**config.mk**
```make
export PLATFORM = asap7
export DESIGN_NAME = axi4_lite_master
export DESIGN_NICKNAME = d
export VERILOG_FILES = /design/src/rtl/axi4_lite_pkg.sv /design/src/rtl/axi4_lite_master.sv
export SDC_FILE = /design/constraint.sdc
export NUM_CORES = 1
export LEC_CHECK = 0
export BUFFER_PORTS_ARGS = -buffer_cell BUFx3_ASAP7_75t_R
export CAP_MARGIN = 20
export CORE_AREA = 1 1 10.7 12.8
export CORNER = BC
export CTS_CLUSTER_SIZE = 12
export DETAILED_ROUTE_END_ITERATION = 16
export DIE_AREA = 0 0 11.7 13.8
export GPL_TIMING_DRIVEN = 0
export HOLD_SLACK_MARGIN = 10.0
export PLACE_DENSITY_LB_ADDON = 0.12
export SLEW_MARGIN = 20
export SYNTH_ARGS = -nofsm -noshare
export SYNTH_HDL_FRONTEND = slang
export SYNTH_SLANG_ARGS = --single-unit
```
**constraint.sdc**
```tcl
# times in ps, capacitances in fF
create_clock -name ACLK -period 236 [get_ports ACLK]
set_input_delay 47.2 -clock ACLK [delete_from_list [all_inputs] [get_ports ACLK]]
set_output_delay 47.2 -clock ACLK [all_outputs]
set_load 2 [all_outputs]
```
**src/rtl/axi4_lite_pkg.sv**
```systemverilog
// Shared AXI4-Lite types and default widths for the initiator and the 4-register slave.
package axi4_lite_pkg;

  localparam int AXI_ADDR_WIDTH = 4;
  localparam int AXI_DATA_WIDTH = 32;

  typedef enum logic [1:0] {
    OKAY   = 2'b00,
    EXOKAY = 2'b01,
    SLVERR = 2'b10,
    DECERR = 2'b11
  } resp_e;

  typedef enum logic [2:0] {
    ST_IDLE    = 3'd0,
    ST_WR_REQ  = 3'd1,
    ST_WR_RESP = 3'd2,
    ST_RD_REQ  = 3'd3,
    ST_RD_RESP = 3'd4
  } mst_state_e;

endpackage

```
**src/rtl/axi4_lite_master.sv**
```systemverilog
// Single-outstanding AXI4-Lite initiator: turns a start/write/addr/data command into
// AW/W/B or AR/R handshakes, with an optional watchdog that aborts a stuck transfer.
module axi4_lite_master
  import axi4_lite_pkg::*;
#(
  parameter int ADDR_WIDTH = AXI_ADDR_WIDTH,
  parameter int DATA_WIDTH = AXI_DATA_WIDTH,
  parameter int TIMEOUT    = 256
) (
  input  logic                  ACLK,
  input  logic                  ARESET,
  input  logic                  cmd_start,
  input  logic                  cmd_write,
  input  logic [ADDR_WIDTH-1:0] cmd_addr,
  input  logic [DATA_WIDTH-1:0] cmd_wdata,
  output logic                  cmd_ready,
  output logic                  cmd_done,
  output logic [DATA_WIDTH-1:0] cmd_rdata,
  output logic [1:0]            cmd_resp,
  output logic                  cmd_timeout,
  output logic [ADDR_WIDTH-1:0] AWADDR,
  output logic                  AWVALID,
  input  logic                  AWREADY,
  output logic [DATA_WIDTH-1:0] WDATA,
  output logic                  WVALID,
  input  logic                  WREADY,
  input  logic [1:0]            BRESP,
  input  logic                  BVALID,
  output logic                  BREADY,
  output logic [ADDR_WIDTH-1:0] ARADDR,
  output logic                  ARVALID,
  input  logic                  ARREADY,
  input  logic [DATA_WIDTH-1:0] RDATA,
  input  logic                  RVALID,
  output logic                  RREADY,
  input  logic [1:0]            RRESP
);

  localparam int CNT_W = (TIMEOUT > 1) ? $clog2(TIMEOUT) : 1;
  localparam logic [CNT_W-1:0] CNT_LAST = CNT_W'((TIMEOUT > 0) ? (TIMEOUT - 1) : 0);

  mst_state_e            r_state,   w_state_nxt;
  logic [ADDR_WIDTH-1:0] r_addr,    w_addr_nxt;
  logic [DATA_WIDTH-1:0] r_wdata,   w_wdata_nxt;
  logic [DATA_WIDTH-1:0] r_rdata,   w_rdata_nxt;
  logic [1:0]            r_resp,    w_resp_nxt;
  logic [CNT_W-1:0]      r_cnt,     w_cnt_nxt;
  logic                  r_awvalid, w_awvalid_nxt;
  logic                  r_wvalid,  w_wvalid_nxt;
  logic                  r_bready,  w_bready_nxt;
  logic                  r_arvalid, w_arvalid_nxt;
  logic                  r_rready,  w_rready_nxt;
  logic                  r_aw_done, w_aw_done_nxt;
  logic                  r_w_done,  w_w_done_nxt;
  logic                  r_done,    w_done_nxt;
  logic                  r_timeout, w_timeout_nxt;

  logic w_aw_hs;
  logic w_w_hs;
  logic w_expired;

  assign w_aw_hs   = r_awvalid & AWREADY;
  assign w_w_hs    = r_wvalid & WREADY;
  assign w_expired = (TIMEOUT != 0) && (r_state != ST_IDLE) && (r_cnt == CNT_LAST);

  // Next-state and next-output logic; every output is taken from a register below.
  always_comb begin
    w_state_nxt   = r_state;
    w_addr_nxt    = r_addr;
    w_wdata_nxt   = r_wdata;
    w_rdata_nxt   = r_rdata;
    w_resp_nxt    = r_resp;
    w_cnt_nxt     = r_cnt;
    w_awvalid_nxt = r_awvalid;
    w_wvalid_nxt  = r_wvalid;
    w_bready_nxt  = r_bready;
    w_arvalid_nxt = r_arvalid;
    w_rready_nxt  = r_rready;
    w_aw_done_nxt = r_aw_done;
    w_w_done_nxt  = r_w_done;
    w_done_nxt    = 1'b0;
    w_timeout_nxt = 1'b0;

    case (r_state)
      ST_IDLE: begin
        w_cnt_nxt = '0;
        if (cmd_start) begin
          w_addr_nxt = cmd_addr;
          if (cmd_write) begin
            w_wdata_nxt   = cmd_wdata;
            w_awvalid_nxt = 1'b1;
            w_wvalid_nxt  = 1'b1;
            w_aw_done_nxt = 1'b0;
            w_w_done_nxt  = 1'b0;
            w_state_nxt   = ST_WR_REQ;
          end else begin
            w_arvalid_nxt = 1'b1;
            w_state_nxt   = ST_RD_REQ;
          end
        end else begin
          w_state_nxt = ST_IDLE;
        end
      end
      ST_WR_REQ: begin
        w_cnt_nxt = r_cnt + CNT_W'(1);
        // AW and W complete independently; BREADY waits for whichever finishes last.
        if (w_aw_hs) begin
          w_awvalid_nxt = 1'b0;
          w_aw_done_nxt = 1'b1;
        end else begin
          w_aw_done_nxt = r_aw_done;
        end
        if (w_w_hs) begin
          w_wvalid_nxt = 1'b0;
          w_w_done_nxt = 1'b1;
        end else begin
          w_w_done_nxt = r_w_done;
        end
        if ((r_aw_done | w_aw_hs) & (r_w_done | w_w_hs)) begin
          w_bready_nxt = 1'b1;
          w_state_nxt  = ST_WR_RESP;
        end else begin
          w_state_nxt = ST_WR_REQ;
        end
      end
      ST_WR_RESP: begin
        w_cnt_nxt = r_cnt + CNT_W'(1);
        if (BVALID & r_bready) begin
          w_bready_nxt = 1'b0;
          w_resp_nxt   = BRESP;
          w_done_nxt   = 1'b1;
          w_state_nxt  = ST_IDLE;
        end else begin
          w_state_nxt = ST_WR_RESP;
        end
      end
      ST_RD_REQ: begin
        w_cnt_nxt = r_cnt + CNT_W'(1);
        if (r_arvalid & ARREADY) begin
          w_arvalid_nxt = 1'b0;
          w_rready_nxt  = 1'b1;
          w_state_nxt   = ST_RD_RESP;
        end else begin
          w_state_nxt = ST_RD_REQ;
        end
      end
      ST_RD_RESP: begin
        w_cnt_nxt = r_cnt + CNT_W'(1);
        if (RVALID & r_rready) begin
          w_rready_nxt = 1'b0;
          w_rdata_nxt  = RDATA;
          w_resp_nxt   = RRESP;
          w_done_nxt   = 1'b1;
          w_state_nxt  = ST_IDLE;
        end else begin
          w_state_nxt = ST_RD_RESP;
        end
      end
      default: begin
        w_state_nxt = ST_IDLE;
      end
    endcase

    // The watchdog outranks any handshake landing on the same edge.
    if (w_expired) begin
      w_awvalid_nxt = 1'b0;
      w_wvalid_nxt  = 1'b0;
      w_bready_nxt  = 1'b0;
      w_arvalid_nxt = 1'b0;
      w_rready_nxt  = 1'b0;
      w_resp_nxt    = SLVERR;
      w_timeout_nxt = 1'b1;
      w_done_nxt    = 1'b1;
      w_cnt_nxt     = '0;
      w_state_nxt   = ST_IDLE;
    end else begin
      w_timeout_nxt = 1'b0;
    end
  end

  // State and output registers with synchronous reset.
  always_ff @(posedge ACLK) begin
    if (ARESET) begin
      r_state   <= ST_IDLE;
      r_addr    <= '0;
      r_wdata   <= '0;
      r_rdata   <= '0;
      r_resp    <= 2'b00;
      r_cnt     <= '0;
      r_awvalid <= 1'b0;
      r_wvalid  <= 1'b0;
      r_bready  <= 1'b0;
      r_arvalid <= 1'b0;
      r_rready  <= 1'b0;
      r_aw_done <= 1'b0;
      r_w_done  <= 1'b0;
      r_done    <= 1'b0;
      r_timeout <= 1'b0;
    end else begin
      r_state   <= w_state_nxt;
      r_addr    <= w_addr_nxt;
      r_wdata   <= w_wdata_nxt;
      r_rdata   <= w_rdata_nxt;
      r_resp    <= w_resp_nxt;
      r_cnt     <= w_cnt_nxt;
      r_awvalid <= w_awvalid_nxt;
      r_wvalid  <= w_wvalid_nxt;
      r_bready  <= w_bready_nxt;
      r_arvalid <= w_arvalid_nxt;
      r_rready  <= w_rready_nxt;
      r_aw_done <= w_aw_done_nxt;
      r_w_done  <= w_w_done_nxt;
      r_done    <= w_done_nxt;
      r_timeout <= w_timeout_nxt;
    end
  end

  assign cmd_ready   = (r_state == ST_IDLE);
  assign cmd_done    = r_done;
  assign cmd_rdata   = r_rdata;
  assign cmd_resp    = r_resp;
  assign cmd_timeout = r_timeout;
  assign AWADDR      = r_addr;
  assign ARADDR      = r_addr;
  assign AWVALID     = r_awvalid;
  assign WDATA       = r_wdata;
  assign WVALID      = r_wvalid;
  assign BREADY      = r_bready;
  assign ARVALID     = r_arvalid;
  assign RREADY      = r_rready;

endmodule

```
* After elaboration in Yosys (flattened, before gate mapping)
Cells that the tools add are included.
Operators by class: bitwise logic cells 8, reduce and logical (&&, ||, !) cells 22, equal/unequal tests 16, add/subtract/negate cells 1, muxes and demuxes 39
Operator list (count):
- two-way mux 1 bit | 19
- inequality test 2 bit, second input constant | 9
- one-hot mux 1 bit (2 select lines) | 8
- one-hot mux 8 bit (2 select lines) | 1
- one-hot mux 3 bit (5 select lines) | 1
- AND reduction 3 bit | 5
- two-way mux 2 bit | 6
- AND reduction 4 bit | 3
- nonzero test 2 bit | 6
- two-way mux 3 bit | 3
- adder 8 x 1 -> 8 bit, second input constant | 1
- equality test 8 bit, second input constant | 1
- bitwise AND 1 bit | 6
- equality test 3 x 2 -> 1 bit, second input constant | 2
- inequality test 3 bit, second input constant | 2
- nonzero test 3 bit | 2
- one-hot mux 2 bit (2 select lines) | 1
- AND reduction 2 bit | 2
- OR reduction 4 bit | 1
- equality test 3 x 1 -> 1 bit, second input constant | 1
- equality test 3 bit, second input constant | 1
- zero test 3 bit | 1
- OR 1 bit | 2
- OR reduction 2 bit | 1
- logical AND 1 bit | 1
Storage, ports and cells: bits in registers 90, input port bits 81, output and inout bits 82

* Longest topological paths before layout
Gate-level depths: netlist of run 1.
depth after elaboration 5, depth in mapped cells 8, gate-level depth less buffers 6

* Least setup slack after synthesis of run 1
No wires, ideal clock.
kind register to register, start point reg r_state[0], end point reg r_wdata[10] (netlist: WDATA[10]), path buffers 2, arrival 169.6 ps, slack 51.2 ps, data required time 220.8 ps, library setup time 15.2 ps, stages on the path, launching flop included 9, clock period less this slack 184.8 ps, cell sequence DFFHQNx1 -> BUFx6f -> NAND2x2 -> OR2x6 -> INVx6 -> AND2x4 -> NAND2x2 -> BUFx2 -> OA211x2
On the way: longest elaborated chain between the ends 2
Ends and longest elaborated chain:
- from (decl) | line axi4_lite_master.sv:42 | mst_state_e r_state, w_state_nxt;
- from (signal assigned) | line axi4_lite_master.sv:200 | r_state <= w_state_nxt;
- zero test 3 bit
- net cmd_ready | line axi4_lite_master.sv:16 | output logic cmd_ready,
- AND reduction 3 bit (no source line)
- to (signal assigned) | line axi4_lite_master.sv:202 | r_wdata <= w_wdata_nxt;
- to (decl) | line axi4_lite_master.sv:44 | logic [DATA_WIDTH-1:0] r_wdata, w_wdata_nxt;
The timed path passes the listed nets, and every way through them passes these cells. A chain may end at the register's enable or synchronous reset.

* Worst setup path after layout of run 1
start point reg r_state[0], end point out cmd_ready
On the way: longest elaborated chain between the ends 1
Ends and longest elaborated chain:
- zero test 3 bit | line axi4_lite_master.sv:218 | assign cmd_ready = (r_state == ST_IDLE);
- to (decl) | line axi4_lite_master.sv:16
Every way passes these cells.

==> results.yml, run 1 <==
power:
  cell_internal_pwr_mw: 0.989
  swShare_pct: 25.4
  peakVddDrop_mv: 8.32
  combinationalPowerShare_pct: 18.4
  pwr-share-seq_pct: 46.4
  clkPwrFrac_pct: 35.2
  p_switching_mw: 0.337
  static-leakage-power_nw: 49.7
  pwr_density_cell_nw_per_um2: 17700
clock_network:
  clkSinkCount: 90
  cts_setup_buffers: 0
  cts_tree: "done"
  cts_resized: 0
  htree_num_levels: 3
  cts_root_buffer: "BUFx4"
  clockBufferDepth: 2
  insertion_delay_ps: 49
  hold_buffers: 2
  cts_made_buffers: 9
  clk_pin_slew_ps: 23
sta:
  finalSetupViolations: 0
  finalHoldViolations: 0
  finalCritPeriodShare_pct: 91.7
  worstMarginPinSlew_ps: 53.6
  setup_tns_ps: 0
  post-route-min-period_ps: 216
  slew_headroom_pct: 83.3
  rsz0062_at_grt: "false"
  finalMaxSlewViolations: 0
  timing.fmax_ghz: 4.62
  fin_skew_ps: 4.12
worst_hold_path:
  hold_class: "in -> reg"
  hold_start: "cmd_wdata[21]"
layout:
  antenna_cells: 0
  layout.cells.non_filler: 698
  syn_to_final_growth_pct: 34.6
  nets: 688
  layout_commonest_cell: "BUFx3"
  drive_gt1_share_pct: 49.3
  finalInstanceArea_sq_um: 75.1
  final_core_util_pct: 66.9
  most-common-layout-cells: "BUFx3, DFFHQNx1, INVx1, OA211x2"
critical_path:
  crit_family: "buffers and inverters"
  crit_type: "reg -> out"
  worstSetupStartpoint: "r_state[0]"
  critPathMaxFanout: 9
  cp_slowest_cell: "DFFHQNx1"
  cpPeakStageDelay_ps: 40
  worstPathRequired_ps: 189
  reg2reg_from: "r_state[0]"
  path_buf_inv: 3
  critPathArrivalTime_ps: 169
  critical_path.cell_chain: "BUFx6f > NAND2x2 > OR2x6 > INVx6 > BUFx3"
  worst_setup_path_start_kind: "flop"
  cp-end-kind: "output port"
floorplanning:
  die_h_um: 13.8
  initial_core_util_pct: 49.7
  die_x_um: 11.7
  core_area_sq_um: 112
  die_area_sq_um: 161
  boundaryPins: 163
  rows: 43
yosys:
  synthCells: 434
  yosys.area_share.simple_pct: 14.8
  synth.distinct_cells: 30
  synth-seq-cells: 90
  seq_area_frac_synth_pct: 47.0
  synth-main-ff-cell: "DFFHQNx1"
  synthXorXnorAreaFrac_pct: 0.575
  postSynthAreaPerCell_sq_um: 0.129
  syn_nets: 515
  async_reset_ff_share_pct: 0
  synth_area_sq_um: 55.8
  synth_fa_ha_area_share_pct: 0
  synth_compound_area_share_pct: 25.5
  synth_comb_area_leader: "compound AO/OA/AOI/OAI gates"
  yosys_warnings: 1
place:
  placed_cells: 680
  routabilityCongestion: 0.558
  placed_area_sq_um: 72.3
  io_buffers: 160
  dpl.hpwl_um: 992
grt:
  grt_max_degree: 17
  grt_pass1_vias: 4364
  grtUsageTotal_pct: 9.49
  grt_first_pass_wirelength_um: 2010
  grt.overflow.total: 0
detailed_routing:
  routed_wirelength_um: 1240
  remaining_drc_errors: 0
  wl_m4_um: 146
  vias_per_cell: 6.25
  drt-m2-wl_um: 437
  maxUsedRoutingLayer: "M5"
  drtAntennaViolNets: 0
  wl_m3_um: 569
  vias: 4361
  wl_per_cell_um: 1.78
  first_pass_iters: 2
  dr.first_iter.drc_count: 67
run_status:
  status: "completed"
job:
  cap_violations: 0
[per-stage QoR]
stage / setup WS, ps / power [mW] / hold WS [ps]
after floorplan: 51.2 / 0.790 / 35.2
after global placement: 39.9 / 0.880 / 36.4
after detailed placement: 37.6 / 0.883 / 36.4
after CTS: 19.0 / 1.33 / 13.7
after global routing: 12.6 / 1.36 / 12.0
final: 19.6 / 1.33 / 14.6
[logic make-up (layout without fill, tap and decap cells)]
logic type      count (synthesis)  after routing
xor+xnor                        2              2
simple gates                   88             88
compound gates                130            130
buf+inv                       124            302
flops                          90             90
[synthesized netlist by cell type (4+ instances only)]
cell	n	area, sq um
OR3x1	11	0.962
NAND2x1	40	3.50
BUFx3	7	0.612
AO21x1	40	3.50
DFFHQNx1	90	26.2
OAI21x1	4	0.467
OA211x2	68	7.93
AOI21x1	6	0.700
INVx1	89	3.89
OA21x2	7	0.714
OR4x1	5	0.510
AND3x1	13	1.14
BUFx2	25	1.82
[layout make-up]
class | count | area (sq um)
Fill cell | 632 | 37.1
Sequential cell | 90 | 26.2
Multi-Input combinational cell | 220 | 22.8
Timing Repair Buffer | 162 | 14.1
Inverter | 90 | 4.01
Buffer | 34 | 2.73
Tap cell | 86 | 2.51
Clock buffer | 12 | 2.03
Clock inverter | 4 | 0.612
[flip-flops by register name (all words and copies together), names as in the netlist]
register and flops:
cmd_rdata 32, r_w_done 1, r_cnt 8, r_aw_done 1
ARADDR 4, AWVALID 1, r_state 3, cmd_timeout 1
WDATA 32, ARVALID 1, RREADY 1, cmd_resp 2
BREADY 1, cmd_done 1, WVALID 1
[power by group through the flow]
stage | registers (mW) | clock network [mW] | logic (mW)
4_1_cts | 0.616 | 0.471 | 0.245
3_5_place_dp | 0.639 | 0 | 0.243
3_3_place_gp | 0.639 | 0 | 0.241
6_report | 0.616 | 0.467 | 0.243
5_1_grt | 0.617 | 0.485 | 0.255
2_1_floorplan | 0.638 | 0 | 0.151
[per-layer routing]
layer  track usage (%)  vias to the layer above
M4                3.51                       89
M1                   -                     1782
M3                18.2                      274
M5                5.13                        0
M2                19.9                     2216
M6                   0                        0
M7                   0                        -
[path summary, 6_finish.rpt]
| check | end | slack (ps) | depth (start not counted) |
|---|---|---|---|
| worst max-delay path | cmd_ready | 20 | 5 |
| worst min-delay path | WDATA[21] | 15 | 2 |
| worst max register to register | WDATA[10] | 37 | 8 |
| worst min register to register | r_w_done | 37 | 1 |
Power figures use the tool's default switching activity.
==> run 2, diff against run 1 <==
CORE_AREA = 1 1 11.3 13.6   (was 1 1 10.7 12.8)
DIE_AREA = 0 0 12.3 14.6   (was 0 0 11.7 13.8)
==> run 2 against run 1 <==
  * Sequential power hardly changed
  * Via count grew 0.44%
  * Maximum frequency rose by 0.82%
  * Global-route usage is 0.88 points lower
  * Core utilization is 7.9 points lower
  * Clock skew is 0.72 ps lower
  * Register-to-register slack about the same
==> results.yml, run 2 (same netlist as run 1, synthesis figures left out) <==
critical_path:
  ff2ff_path_depth: 8
  reg2reg_from: "r_state[0]"
  critPathArrivalTime_ps: 167
  r2r_slack_ps: 38
  crit_type: "reg -> out"
  cp-end-kind: "output port"
  worst_setup_path_start_kind: "flop"
  worstPathRequired_ps: 189
  critPathMaxFanout: 9
  rr_endpoint: "WDATA[13]"
place:
  placed_cells: 686
  dpl.hpwl_um: 1010
  io_buffers: 160
  routabilityCongestion: 0.562
clock_network:
  hold_buffers: 2
  insertion_delay_ps: 48
  clk_pin_slew_ps: 23
  cts_resized: 0
  cts_made_buffers: 9
  cts_tree: "done"
  cts_root_buffer: "BUFx4"
  clockBufferDepth: 2
  clkSinkCount: 90
  htree_num_levels: 3
  cts_setup_buffers: 0
layout:
  nets: 688
  antenna_cells: 0
  final_core_util_pct: 59.1
  layout.cells.non_filler: 704
  most-common-layout-cells: "BUFx3, DFFHQNx1, INVx1, OA211x2"
  syn_to_final_growth_pct: 34.8
  layout_commonest_cell: "BUFx3"
  drive_gt1_share_pct: 49.3
sta:
  finalSetupViolations: 0
  hold_ws_ps: 15.0
  timing.fmax_ghz: 4.66
  slew_headroom_pct: 83.9
  setup_tns_ps: 0
  finalCritPeriodShare_pct: 91.0
  post-route-min-period_ps: 215
  fin_skew_ps: 3.40
  finalHoldViolations: 0
  finalMaxSlewViolations: 0
  rsz0062_at_grt: "false"
  worstMarginPinSlew_ps: 51.5
worst_hold_path:
  hold_depth: 2
  hold_class: "in -> reg"
  holdPathEnd: "cmd_rdata[23]"
  hold_start: "RDATA[23]"
detailed_routing:
  drtAntennaViolNets: 0
  routed_wirelength_um: 1260
  drt-m2-wl_um: 471
  vias: 4380
  wl_m4_um: 127
  wl_m3_um: 566
  wl_per_cell_um: 1.79
  remaining_drc_errors: 0
  first_pass_iters: 4
  vias_per_cell: 6.22
  dr.first_iter.drc_count: 70
floorplanning:
  die_x_um: 12.3
  die_area_sq_um: 180
  boundaryPins: 163
  initial_core_util_pct: 43.8
  core_area_sq_um: 127
  rows: 46
  die_h_um: 14.6
power:
  static-leakage-power_nw: 49.9
  pwr_density_cell_nw_per_um2: 18000
  peakVddDrop_mv: 10.7
grt:
  grt_pass1_vias: 4321
  grt.overflow.total: 0
  grtUsageTotal_pct: 8.60
  grt_first_pass_wirelength_um: 2000
  grt_max_degree: 16
run_status:
  status: "completed"
job:
  cap_violations: 0
run 2: cell type report:
cell class | instances | area, sq um
fillers | 710 | 52.2
flip-flops and latches | 90 | 26.2
multi-input cells | 220 | 22.8
repair buffers | 162 | 14.1
inverters | 90 | 4.01
plain buffers | 34 | 2.73
well taps | 92 | 2.68
clock buffers | 14 | 2.42
clock inverters | 2 | 0.204
run 2: routing by layer:
metal	global-route usage, %	share of wire (%)	vias to the layer above
M1	-	-	1782
M2	18.0	37	2214
M3	16.5	45	281
M4	2.91	10	103
M5	4.86	7.8	0
M6	0	0	0
M7	0	0	-
run 2: worst max-delay path, stage by stage (launching register included):
cell and delay [ps]:
DFFHQNx1 40, BUFx6f 18, NAND2x2 15, OR2x6 22
INVx6 7, BUFx3 15
run 2: how the worst max path moves through the flow:
stage,from,slack (ps),cells after the start,to
CTS,r_state[0],19,5,cmd_ready
detailed placement,r_state[0],39,8,WDATA[12]
finish,r_state[0],21,5,cmd_ready
global placement,r_state[0],38,8,WDATA[10]
floorplan,r_state[0],51,8,WDATA[10]
global route,r_state[0],15,5,cmd_ready
run 2: power breakdown:
group          switching (mW)  internal, mW  leakage [nW]
combinational           0.106         0.137          32.8
clock                   0.210         0.282          2.35
sequential            0.00942         0.606          14.7
run 2: per-stage QoR:
stage | power (mW) | worst slack, ps | instance area (sq um)
finish | 1.35 | 21.3 | 75.3
CTS | 1.36 | 19.1 | 75.3
floorplan | 0.790 | 51.2 | 55.8
detailed placement | 0.882 | 38.6 | 72.5
global placement | 0.881 | 38.4 | 72.5
global route | 1.38 | 14.8 | 75.3
==> run 3, diff against run 2 <==
BUFFER_PORTS_ARGS = -buffer_cell BUFx2_ASAP7_75t_R   (was -buffer_cell BUFx3_ASAP7_75t_R)
CAP_MARGIN = unset   (was 20)
==> run 3 against run 2 <==
  * Routed wire length is 0.24% lower
  * Die area did not move
  * Total power is 3.8% lower
  * Non-clock buffer count down 1
  * Sequential power is essentially flat
  * Final area decreased by 3.5%
  * Clock skew increased by 0.18 ps
  * Via count is 0.91% lower
  * Maximum frequency down 1.2%
  * Global-route usage decreased by 0.20 points
  * Combinational power down 8.6%
==> results.yml, run 3 (same netlist as run 1, synthesis figures left out) <==
run_status:
  status: "completed"
sta:
  hold_ws_ps: 12.2
  finalCritPeriodShare_pct: 92.1
  timing.fmax_ghz: 4.60
  slew_headroom_pct: 84.2
  post-route-min-period_ps: 217
  finalSetupViolations: 0
  finalMaxSlewViolations: 0
  worstMarginPinSlew_ps: 50.6
  rsz0062_at_grt: "false"
  setup_tns_ps: 0
  fin_skew_ps: 3.59
  finalHoldViolations: 0
layout:
  ff_latch_area_sq_um: 26.2
  antenna_cells: 0
  most-common-layout-cells: "BUFx2, DFFHQNx1, INVx1, OA211x2"
  nets: 687
  syn_to_final_growth_pct: 30.1
  drive_gt1_share_pct: 49.3
  multi_input_comb_area_sq_um: 22.8
  layout_commonest_cell: "BUFx2"
  nFillCells: 731
  layout.cells.non_filler: 703
clock_network:
  cts_root_buffer: "BUFx4"
  clkSinkCount: 90
  cts_tree: "done"
  insertion_delay_ps: 48
  clockBufferDepth: 2
  cts_made_buffers: 9
  clk_pin_slew_ps: 21
  htree_num_levels: 3
critical_path:
  ff2ff_path_depth: 8
  worst_setup_path_start_kind: "flop"
  worstPathRequired_ps: 189
  cp_slowest_cell: "DFFHQNx1"
  rr_endpoint: "WDATA[8]"
  path_buf_inv: 3
  cp-end-kind: "output port"
  critical_path.cell_chain: "BUFx6f > NAND2x2 > OR2x6 > INVx6 > BUFx2"
  crit_type: "reg -> out"
  critPathMaxFanout: 9
  cpPeakStageDelay_ps: 40
  reg2reg_from: "r_state[0]"
  crit_family: "buffers and inverters"
  r2r_slack_ps: 38
  critPathArrivalTime_ps: 170
worst_hold_path:
  hold_class: "in -> reg"
  hold_depth: 2
  holdPathEnd: "cmd_done"
  hold_start: "ARESET"
floorplanning:
  die_x_um: 12.3
  initial_core_util_pct: 43.8
  rows: 46
  boundaryPins: 163
  die_h_um: 14.6
  core_area_sq_um: 127
  die_area_sq_um: 180
job:
  cap_violations: 0
power:
  pwr_density_cell_nw_per_um2: 17900
  peakVddDrop_mv: 7.61
  total_power_mw: 1.30
  static-leakage-power_nw: 45.4
place:
  io_buffers: 160
  routabilityCongestion: 0.564
  placed_cells: 686
  dpl.hpwl_um: 996
detailed_routing:
  remaining_drc_errors: 0
  routed_wirelength_um: 1260
  drtAntennaViolNets: 0
  vias_per_cell: 6.17
  wl_per_cell_um: 1.79
  vias: 4340
  first_pass_iters: 3
  dr.first_iter.drc_count: 90
grt:
  grt_pass1_vias: 4323
  grt.overflow.total: 0
  grt_max_degree: 16
  grt_first_pass_wirelength_um: 1950
  grtUsageTotal_pct: 8.40
run 3: cell types whose count changed in the layout (fill, tap and decap cells not counted):
cell    delta
BUFx3    -160
BUFx2    +158
INVx3      +2
INVx5      -2
BUFx12     +1
BUFx24     -1
INVx6      +1
run 3: area by class of cell:
type	count	area share, %
Tap cell	92	3.69
Buffer	34	3.75
Clock inverter	3	0.361
Sequential cell	90	36.1
Inverter	90	5.52
Clock buffer	13	2.95
Timing Repair Buffer	161	16.2
Multi-Input combinational cell	220	31.4
run 3: worst max path at each step:
stage,from,to,cells after the start
after global routing,r_state[0],cmd_ready,5
after CTS,r_state[0],cmd_ready,5
after floorplan,r_state[0],WDATA[10],8
final,r_state[0],cmd_ready,5
after global placement,r_state[0],WDATA[10],8
after detailed placement,r_state[0],WDATA[12],8
run 3: power breakdown:
group | leakage, nW | internal [mW] | total, mW | switching, mW
logic | 28.5 | 0.117 | 0.222 | 0.105
registers | 14.7 | 0.606 | 0.616 | 0.00940
clock network | 2.11 | 0.251 | 0.461 | 0.210
total | 45.4 | 0.974 | 1.30 | 0.325
run 3: repair_timing:
item                                   CTS  global route
endpoints found under the hold margin    1             0
hold buffers                             1             0
resized for setup                        0             0
setup buffers                            0             0
run 3: through the flow:
step | worst slack [ps] | utilization [%] | area [sq um]
2_1_floorplan | 51.2 | - | 55.8
3_3_place_gp | 38.2 | 55.1 | 70.2
3_5_place_dp | 37.7 | 55.1 | 70.2
4_1_cts | 18.4 | 57.0 | 72.7
5_1_grt | 11.3 | 57.0 | 72.7
6_report | 18.8 | 57.0 | 72.7
run 3: routing by layer:
| layer | up-vias | wire length (um) | share of wire (%) | global-route usage [%] |
|---|---|---|---|---|
| M2 | 2201 | 474 | 38 | 17.4 |
| M6 | 0 | 0 | 0 | 0 |
| M7 | - | 0 | 0 | 0 |
| M1 | 1780 | - | - | - |
| M3 | 258 | 578 | 46 | 16.5 |
| M5 | 0 | 83 | 6.6 | 4.02 |
| M4 | 101 | 123 | 9.8 | 3.31 |
